File: src/rtl/buf_arb_pkg.sv
// Shared types and widths for the BufferMemory write arbiter and its round-robin picker.
package buf_arb_pkg;

    typedef enum logic [1:0] {
        ARB_IDLE  = 2'd0,
        ARB_GRANT = 2'd1,
        ARB_HOLD  = 2'd2
    } arb_state_t;

    // Default word width; matches BufferMemory in_data/out_data.
    localparam int BUF_DATA_W  = 35;
    localparam int GRANT_ID_W  = 3;
    localparam int BURST_CNT_W = 4;

endpackage

File: src/rtl/rr_pick.sv
// Round-robin first-set finder: searches i_req from i_ptr upward with wrap; purely combinational.
module rr_pick
    import buf_arb_pkg::*;
#(
    parameter int N = 4
) (
    input  logic [N-1:0]            i_req,
    input  logic [GRANT_ID_W-1:0]   i_ptr,
    output logic [GRANT_ID_W-1:0]   o_idx,
    output logic                    o_any
);

    int w_dist;
    int w_best;

    // Winner is the set bit with the smallest forward distance from the pointer.
    always_comb begin
        o_idx  = '0;
        o_any  = 1'b0;
        w_dist = 0;
        w_best = N;
        for (int i = 0; i < N; i++) begin
            w_dist = (i >= int'(i_ptr)) ? (i - int'(i_ptr)) : (i + N - int'(i_ptr));
            if (i_req[i] && (w_dist < w_best)) begin
                w_best = w_dist;
                o_idx  = GRANT_ID_W'(i);
                o_any  = 1'b1;
            end
        end
    end

endmodule

File: src/rtl/buffer_write_arbiter.sv
// Round-robin BufferMemory write arbiter: ack is same-cycle, word lands 1 cycle later; stalls in HOLD on ~buf_ready|buf_full.
// Per-requester word/stall counters are added when BUF_ARB_STATS_EN is defined.
module buffer_write_arbiter
    import buf_arb_pkg::*;
#(
    parameter int NUM_REQ   = 4,
    parameter int DATA_W    = BUF_DATA_W,
    parameter int MAX_BURST = 4
) (
    input  logic                        clk,
    input  logic                        reset,
    input  logic [NUM_REQ-1:0]          req_valid,
    input  logic [NUM_REQ*DATA_W-1:0]   req_data,
    output logic [NUM_REQ-1:0]          req_ack,
    input  logic                        buf_ready,
    input  logic                        buf_full,
    output logic [DATA_W-1:0]           buf_in_data,
    output logic                        buf_wr,
    output logic [GRANT_ID_W-1:0]       grant_id,
    output logic                        busy
`ifdef BUF_ARB_STATS_EN
    ,
    input  logic [2:0]                  stat_sel,
    output logic [15:0]                 stat_words,
    output logic [15:0]                 stat_stalls
`endif
);

    arb_state_t                 r_state;
    arb_state_t                 w_state_nxt;
    logic [GRANT_ID_W-1:0]      r_grant_id;
    logic [GRANT_ID_W-1:0]      r_ptr;
    logic [GRANT_ID_W-1:0]      w_winner;
    logic [GRANT_ID_W-1:0]      w_ptr_inc;
    logic                       w_any;
    logic [BURST_CNT_W-1:0]     r_cnt;
    logic [BURST_CNT_W-1:0]     w_cnt_inc;
    logic                       w_burst_done;
    logic                       w_sel_valid;
    logic [DATA_W-1:0]          w_sel_data;
    logic                       w_stall;
    logic                       w_accept;
    logic                       w_release;
    logic                       r_buf_wr;
    logic [DATA_W-1:0]          r_buf_data;

    rr_pick #(
        .N      (NUM_REQ)
    ) u_rr_pick (
        .i_req  (req_valid),
        .i_ptr  (r_ptr),
        .o_idx  (w_winner),
        .o_any  (w_any)
    );

    always_comb begin
        w_sel_valid = 1'b0;
        w_sel_data  = '0;
        for (int i = 0; i < NUM_REQ; i++) begin
            if (r_grant_id == GRANT_ID_W'(i)) begin
                w_sel_valid = req_valid[i];
                w_sel_data  = req_data[i*DATA_W +: DATA_W];
            end
        end
    end

    assign w_stall      = ~buf_ready | buf_full;
    assign w_cnt_inc    = r_cnt + BURST_CNT_W'(1);
    assign w_burst_done = (w_cnt_inc == BURST_CNT_W'(MAX_BURST));
    assign w_ptr_inc    = (r_grant_id == GRANT_ID_W'(NUM_REQ - 1)) ? '0
                                                                   : r_grant_id + GRANT_ID_W'(1);

    always_ff @(posedge clk or posedge reset) begin
        if (reset) begin
            r_state <= ARB_IDLE;
        end else begin
            r_state <= w_state_nxt;
        end
    end

    // A valid drop with buf_ready high releases the port even if the buffer reports full.
    always_comb begin
        w_state_nxt = r_state;
        case (r_state)
            ARB_IDLE: begin
                if (w_any) w_state_nxt = ARB_GRANT;
            end
            ARB_GRANT: begin
                if (w_accept) begin
                    if (w_burst_done) w_state_nxt = ARB_IDLE;
                end else if (~w_sel_valid & buf_ready) begin
                    w_state_nxt = ARB_IDLE;
                end else begin
                    w_state_nxt = ARB_HOLD;
                end
            end
            ARB_HOLD: begin
                if (~w_stall) w_state_nxt = ARB_GRANT;
            end
            default: w_state_nxt = ARB_IDLE;
        endcase
    end

    always_comb begin
        w_accept  = (r_state == ARB_GRANT) & w_sel_valid & ~w_stall;
        w_release = (r_state == ARB_GRANT) & (w_state_nxt == ARB_IDLE);
        busy      = (r_state != ARB_IDLE);
        req_ack   = '0;
        for (int i = 0; i < NUM_REQ; i++) begin
            req_ack[i] = w_accept & (r_grant_id == GRANT_ID_W'(i));
        end
    end

    always_ff @(posedge clk or posedge reset) begin
        if (reset) begin
            r_grant_id <= '0;
            r_ptr      <= '0;
            r_cnt      <= '0;
            r_buf_wr   <= 1'b0;
            r_buf_data <= '0;
        end else begin
            r_buf_wr   <= w_accept;
            r_buf_data <= w_accept ? w_sel_data : '0;
            if ((r_state == ARB_IDLE) && w_any) begin
                r_grant_id <= w_winner;
                r_cnt      <= '0;
            end
            if (w_accept) begin
                r_cnt <= w_cnt_inc;
            end
            if (w_release) begin
                r_ptr <= w_ptr_inc;
                r_cnt <= '0;
            end
        end
    end

    assign buf_wr      = r_buf_wr;
    assign buf_in_data = r_buf_data;
    assign grant_id    = r_grant_id;

`ifdef BUF_ARB_STATS_EN
    logic [15:0] r_words  [NUM_REQ];
    logic [15:0] r_stalls [NUM_REQ];

    always_ff @(posedge clk or posedge reset) begin
        if (reset) begin
            for (int i = 0; i < NUM_REQ; i++) begin
                r_words[i]  <= '0;
                r_stalls[i] <= '0;
            end
        end else begin
            for (int i = 0; i < NUM_REQ; i++) begin
                if (w_accept && (r_grant_id == GRANT_ID_W'(i)) && (r_words[i] != 16'hFFFF)) begin
                    r_words[i] <= r_words[i] + 16'd1;
                end
                if ((r_state == ARB_HOLD) && (r_grant_id == GRANT_ID_W'(i)) &&
                    (r_stalls[i] != 16'hFFFF)) begin
                    r_stalls[i] <= r_stalls[i] + 16'd1;
                end
            end
        end
    end

    always_comb begin
        stat_words  = '0;
        stat_stalls = '0;
        for (int i = 0; i < NUM_REQ; i++) begin
            if (stat_sel == 3'(i)) begin
                stat_words  = r_words[i];
                stat_stalls = r_stalls[i];
            end
        end
    end
`endif

endmodule

File: config.mk
export PLATFORM = ihp-sg13g2
export DESIGN_NAME = buffer_write_arbiter
export DESIGN_NICKNAME = d
export VERILOG_FILES = /design/src/rtl/buf_arb_pkg.sv /design/src/rtl/rr_pick.sv /design/src/rtl/buffer_write_arbiter.sv
export SDC_FILE = /design/constraint.sdc
export NUM_CORES = 1
export LEC_CHECK = 0
export BUFFER_PORTS_ARGS = -buffer_cell sg13g2_buf_4
export CORE_MARGIN = 30
export CORE_UTILIZATION = 45
export CTS_BUF_LIST = sg13g2_buf_8
export DETAILED_ROUTE_END_ITERATION = 10
export PLACE_DENSITY = 0.93
export SYNTH_ARGS = -nofsm -noshare
export SYNTH_HDL_FRONTEND = slang
export SYNTH_SLANG_ARGS = --single-unit
export TNS_END_PERCENT = 50
File: constraint.sdc
create_clock -name clk -period 2.25 [get_ports clk]
set_input_delay 0.3375 -clock clk [delete_from_list [all_inputs] [get_ports clk]]
set_output_delay 0.3375 -clock clk [all_outputs]
set_load 0.005 [all_outputs]
==> run metrics, run 1 <==
status completed; area leader, netlist dfrbpq_1; Net Sw Frac 21.3%; Max Root-Sink Buffers 2; final net count 556; Util after Layout 74.1%; clock root cell buf_8; VDD IR-drop max 5650 uV; vias in the first global route approximately 2500; CTS tree built; GRT Residual Overflow 0; PostCTS Resize Cnt 0; antenna violations before repair 0; Layout Area Growth over Synthesis 63.4%; final wirelength 16100 um; pins over their fanout limit 0; PD cells roughly 400 nW/um^2; wire length per cell roughly 39 um; htree depth 3; Pins Over Slew Limit 0; Req. time, crit path about 1900 ps; MaxCap Viol Count 0; cts bufs inserted 9; Tapcell Cnt 0; actual slew at the worst max-slew pin roughly 370 ps; # fillers 406; worst setup margin 378 ps; share of layout cells above drive strength 1 49.0%; RD Place Congestion around 0.63; Die X ~160 um; combinational power share about 43%; clock share of power between 15 and 20%; syn avg cell area 23.9 sq um; Die ar. roughly 26000 sq um; HPWL Detailed 14500 um; Syn Inst Count between 150 and 200; CP Capture Type output pin; synthesized area 4730 sq um; leakage power approximately 250 nW; clk_skew 2.29 ps; Setup TNS 0 ps; CORE AREA 10400 sq um; first-pass GRT wire length between 20000 and 25000 um; # rows 27; Slew HR 85.3%; CP Launch Point grant_id[0]$_DFFE_PP0P_; FMAX between 500 and 600 MHz; largest net degree at the start of global routing 9; Unique masters post-synth 25; Hold Crit Start r_cnt[3]$_DFFE_PP0P_; Synth area leaders dfrbpq_1 (48%), mux4_1 (29%), nor2b_1 (7.3%); Syn Nets 346; router iterations before antenna repair 4; RSZ-0062 raised after global routing false; Synth top area share 47.6%; crit path time final roughly 1900 ps; drt drc 0; DR vias approximately 2400; sw power 0.000670 W; Yosys reg bits 46; Die Y between 150 and 200 um; gr usage total 8.08%; R2R Path Start grant_id[1]$_DFFE_PP0P_; I/O Buffers 190; hold buffer count at cts 0; Via density 5.78; Sink Count 46; Worst Path Arrival about 1500 ps; I/O pin total between 150 and 200; commonest non-fill, non-tap cell in the layout buf_4; Clock Pin Slew Worst Setup and Hold Paths 30 ps; sequential power share a little over two fifths; Routed Antenna Nets 0; Clk Latency, worst-skew pair 170 ps; Iter 0 DRT Violations 120; Final period util 83.2%; Final Setup Violations 0; Max FO, Critical Path 8; critical path class register to output pin; initial core utilization 45.3%; hold crit path type register to register; Syn. warnings 1; commonest cells after routing, fill and taps aside buf_4 (190), dfrbpq_1 (46), nor2b_1 (38); CP Launch Type register; P_int about 0.0025 W; antenna cells 0; Post-CTS Setup Bufs 0; register area share after synthesis 47.6%; Place WS 557 ps; endpoints failing hold 0
[cell type report]
cell class	instances	area, sq um	area share (%)
clock buffers	9	212	2.75
clock inverters	2	10.9	0.141
inverters	6	32.7	0.422
multi-input cells	128	2270	29.3
flip-flops and latches	46	2250	29.1
tie cells	1	7.26	0.0939
repair buffers	216	2950	38.1
[Yosys cell counts, drive strengths merged]
library cell	count
and3	2
a21o	4
nand4	2
nor2b	38
mux2	3
or2	2
inv	6
nand2b	7
nand3b	3
dfrbpq	46
a22oi	1
nor2	5
mux4	36
nand2	3
and2	2
o21ai	5
tielo	1
buf	17
a21oi	6
xnor2	1
nand3	3
nor3	4
xor2	1
[worst max-delay path: stages (launching register included)]
cell	delay, ps
dfrbpq_1	350
mux4_1	310
nand3_1	250
buf_2	180
nor3_1	130
buf_4	140
[sequential cells by signal, indices dropped and copies added, names as in the netlist]
signal and flops:
buf_in_data 35, buf_wr 1, grant_id 2, r_cnt 4
r_ptr 2, r_state 2
[routing by layer]
layer / vias up / track usage, % / routed length, um
Metal5: - / 0 / 0
Metal4: 0 / 0.257 / 393
Metal3: 53 / 11.6 / 6590
Metal2: 1087 / 21.7 / 9080
Metal1: 1218 / - / -
[worst paths after layout]
kind / cells after the start / slack (ps) / end
max in group asynchronous: 4 / 1250 / r_ptr[0]$_DFFE_PP0P_
setup reg to reg: 5 / 570 / buf_in_data[6]$_DFF_PP0_
hold reg to reg: 1 / 340 / r_cnt[3]$_DFFE_PP0P_
setup / recovery: 5 / 380 / req_ack[2]
min in group asynchronous: 2 / 480 / buf_in_data[18]$_DFF_PP0_
hold / removal: 1 / 340 / r_cnt[3]$_DFFE_PP0P_
[cell families (layout without fill, tap and decap cells)]
| kind of cell | Yosys count | in the layout | synth area share (%) |
|---|---|---|---|
| simple gates | 71 | 71 | 13.8 |
| compound gates | 16 | 16 | 3.41 |
| buf+inv | 23 | 233 | 4.29 |
| other cells | 1 | 1 | 0.153 |
| mux | 39 | 39 | 30.1 |
| flops | 46 | 46 | 47.6 |
| xor+xnor | 2 | 2 | 0.614 |
[through the flow]
step | power, W | area [sq um] | instances | hold WS, ps
3_5_place_dp | 0.00266 | 7510 | 397 | 329
6_report | 0.00314 | 7730 | 408 | 336
3_3_place_gp | 0.00263 | 7510 | 397 | 326
5_1_grt | 0.00325 | 7730 | 408 | 358
4_1_cts | 0.00316 | 7730 | 408 | 338
2_1_floorplan | 0.00232 | 4730 | 198 | 311
[power groups by stage]
stage,combinational [W],sequential [W],clock [W]
5_1_grt,0.00140,0.00133,0.000520
3_3_place_gp,0.00131,0.00132,0
2_1_floorplan,0.00102,0.00130,0
3_5_place_dp,0.00134,0.00133,0
4_1_cts,0.00134,0.00132,0.000495
6_report,0.00133,0.00132,0.000487
Note: power is estimated with default switching activity, not from simulation.
==> run 2: changes to the inputs <==
--- a/config.mk
+++ b/config.mk
@@ -7,10 +7,10 @@
 export LEC_CHECK = 0
 export BUFFER_PORTS_ARGS = -buffer_cell sg13g2_buf_4
 export CORE_MARGIN = 30
-export CORE_UTILIZATION = 45
+export CORE_UTILIZATION = 41
 export CTS_BUF_LIST = sg13g2_buf_8
 export DETAILED_ROUTE_END_ITERATION = 10
-export PLACE_DENSITY = 0.93
+export PLACE_DENSITY = 0.9
 export SYNTH_ARGS = -nofsm -noshare
 export SYNTH_HDL_FRONTEND = slang
 export SYNTH_SLANG_ARGS = --single-unit
==> constraint.sdc (replaced) <==
create_clock -name clk -period 1.7 [get_ports clk]
set_input_delay 0.255 -clock clk [delete_from_list [all_inputs] [get_ports clk]]
set_output_delay 0.255 -clock clk [all_outputs]
set_load 0.005 [all_outputs]
==> run 2 against run 1 <==
Die area is 6.1% higher. Via count is 2.2% lower. Combinational power is 34% higher. Sequential cell count stayed put. Worst hold slack worse by 41 ps. Clock power is 33% higher. Count of clock-buffer cells in the layout stayed put. Sequential power is 31% higher. Non-clock buffer count is 2 lower. Global-route usage is 0.49 points lower. Routed wire length is 0.28% higher.
==> run metrics, run 2 (synthesis gave the netlist of run 1 again) <==
status completed; PostCTS Resize Cnt 0 (unchanged); P_int 0.00327 W (+32%); critical path class register to output pin; commonest cells after routing, fill and taps aside buf_4 (190), dfrbpq_1 (46), nor2b_1 (38); drt drc 0 (unchanged); number of cells on the worst reg-to-reg path 5 (unchanged); share of layout cells above drive strength 1 49.8% (+0.73 points); sw power 0.000896 W (+34%); r2r setup slk 320 ps (-250 ps); Iter 0 DRT Violations 158 (+32%); Max Root-Sink Buffers 2 (unchanged); max reg flops 35 (unchanged); CP Launch Point grant_id[0]$_DFFE_PP0P_; routed length on Metal2 9340 um (+2.9%); actual slew at the worst max-slew pin 319 ps (-50.4 ps); leakage power 303 nW (+19%); Multi-input gate area 2270 sq um (unchanged); sequential power share 41.6% (-0.4 points); FMAX 648 MHz; antenna cells 0 (unchanged); router iterations before antenna repair 4 (unchanged); Finished Layout Cells 406 (-0.49%); clock share of power 15.6% (about the same); largest net degree at the start of global routing 9 (unchanged); Net Sw Frac 21.5% (+0.17 points); initial core utilization 41.8% (-3.6 points); Worst Path Arrival 1290 ps (-240 ps); hold buffer count at cts 0 (unchanged); Via density 5.68 (-1.8%); PD cells 540 nW/um^2 (+33%); DR vias 2305 (-2.2%); Setup TNS 0 ps (unchanged); Layout Area Growth over Synthesis 63.2%; final net count 554 (-0.36%); Die X 167 um (+3.0%); combinational power share 42.8% (+0.3 points); HPWL Detailed 14400 um (-0.61%); vias in the first global route 2525 (-0.16%); reg2reg end buf_in_data[21]$_DFF_PP0_; MaxCap Viol Count 0 (unchanged); final wirelength 16100 um (+0.28%); clock root cell buf_8; R2R Path Start grant_id[0]$_DFFE_PP0P_; wire length per cell 39.7 um (+0.77%); Slew HR 87.3% (+2.0 points); Req. time, crit path 1440 ps (-470 ps); Sink Count 46 (unchanged); Post-CTS Setup Bufs 0 (unchanged); CP Capture Type output pin; antenna violations before repair 0 (unchanged); RD Place Congestion 0.617 (-2.1%); clk_skew 1.02 ps (-1.27 ps); CORE AREA 11300 sq um (+8.6%); CP Launch Type register; commonest non-fill, non-tap cell in the layout buf_4; GRT Residual Overflow 0 (unchanged); gr usage total 7.60% (-0.49 points); Die Y 167 um (+3.0%); Max FO, Critical Path 7 (-1); Routed Antenna Nets 0 (unchanged); Metal4 wire len 261 um (-34%); Pins Over Slew Limit 0 (unchanged); VDD IR-drop max 5050 uV (-11%); # fillers 514 (+27%); endpoints failing hold 0 (unchanged); Clk Latency, worst-skew pair 170 ps (about the same); hold crit path type primary input to register; htree depth 3 (unchanged); I/O pin total 192 (unchanged); CP endpoint req_ack[0]; # rows 28 (+3.7%); first-pass GRT wire length 22300 um (+0.68%); I/O Buffers 190 (unchanged); crit path time final between 1500 and 2000 ps; Final Setup Violations 0 (unchanged); dpl cells 395 (-0.50%); cts bufs inserted 9 (unchanged); RSZ-0062 raised after global routing false; Seq. cell area 2250 sq um (unchanged); Clock Pin Slew Worst Setup and Hold Paths 30 ps (about the same); CTS tree built; pins over their fanout limit 0 (unchanged); WL Metal3 6500 um (-1.4%); Final period util 90.8%; Tapcell Cnt 0 (unchanged); Die ar. 28000 sq um (+6.1%)
==> run 2: cell count changes in the layout (fill, tap and decap cells not counted) <==
cell / change
buf_2: +2
buf_1: -4
==> run 2: through the flow <==
step	hold WS [ps]	setup slack, ps	area (sq um)	power [W]	utilization [%]
floorplan	311	434	4730	0.00307	-
global placement	327	334	7500	0.00351	66.2
detailed placement	328	296	7500	0.00355	66.2
CTS	288	139	7720	0.00420	68.2
global route	297	42.6	7720	0.00433	68.2
finish	296	157	7720	0.00417	68.2
==> run 2: how the worst min path moves through the flow <==
stage	from	endpoint	slack (ps)	cells after the start
global placement	r_cnt[3]$_DFFE_PP0P_	r_cnt[3]$_DFFE_PP0P_	330	1
finish	buf_ready	r_state[0]$_DFF_PP0_	300	3
detailed placement	r_cnt[3]$_DFFE_PP0P_	r_cnt[3]$_DFFE_PP0P_	330	1
global route	buf_ready	r_state[0]$_DFF_PP0_	300	3
floorplan	r_cnt[3]$_DFFE_PP0P_	r_cnt[3]$_DFFE_PP0P_	310	1
CTS	buf_ready	r_state[0]$_DFF_PP0_	290	3
==> run 2: layout make-up <==
type | count | area share, %
Tie cell | 1 | 0.0940
Inverter | 6 | 0.423
Clock buffer | 9 | 2.75
Multi-Input combinational cell | 128 | 29.4
Sequential cell | 46 | 29.2
Clock inverter | 2 | 0.141
Timing Repair Buffer | 214 | 38.0
==> run 2: metal layers <==
layer	GRT usage (%)	vias to the layer above	share of wire (%)
Metal1	-	1215	-
Metal3	10.8	36	40
Metal2	20.4	1054	58
Metal5	0	-	0
Metal4	0.316	0	1.6
==> run 2: power groups by stage <==
stage | registers [W] | clock network [W] | logic, W
6_report | 0.00173 | 0.000650 | 0.00178
5_1_grt | 0.00175 | 0.000697 | 0.00188
4_1_cts | 0.00174 | 0.000661 | 0.00180
3_5_place_dp | 0.00175 | 0 | 0.00180
3_3_place_gp | 0.00174 | 0 | 0.00177
2_1_floorplan | 0.00171 | 0 | 0.00135
==> run 2: worst max-delay path, cell delays in order (launching register included) <==
cell and delay, ps:
dfrbpq_1 230, mux4_1 300, nand3_1 240, nor3_1 200, buf_4 150
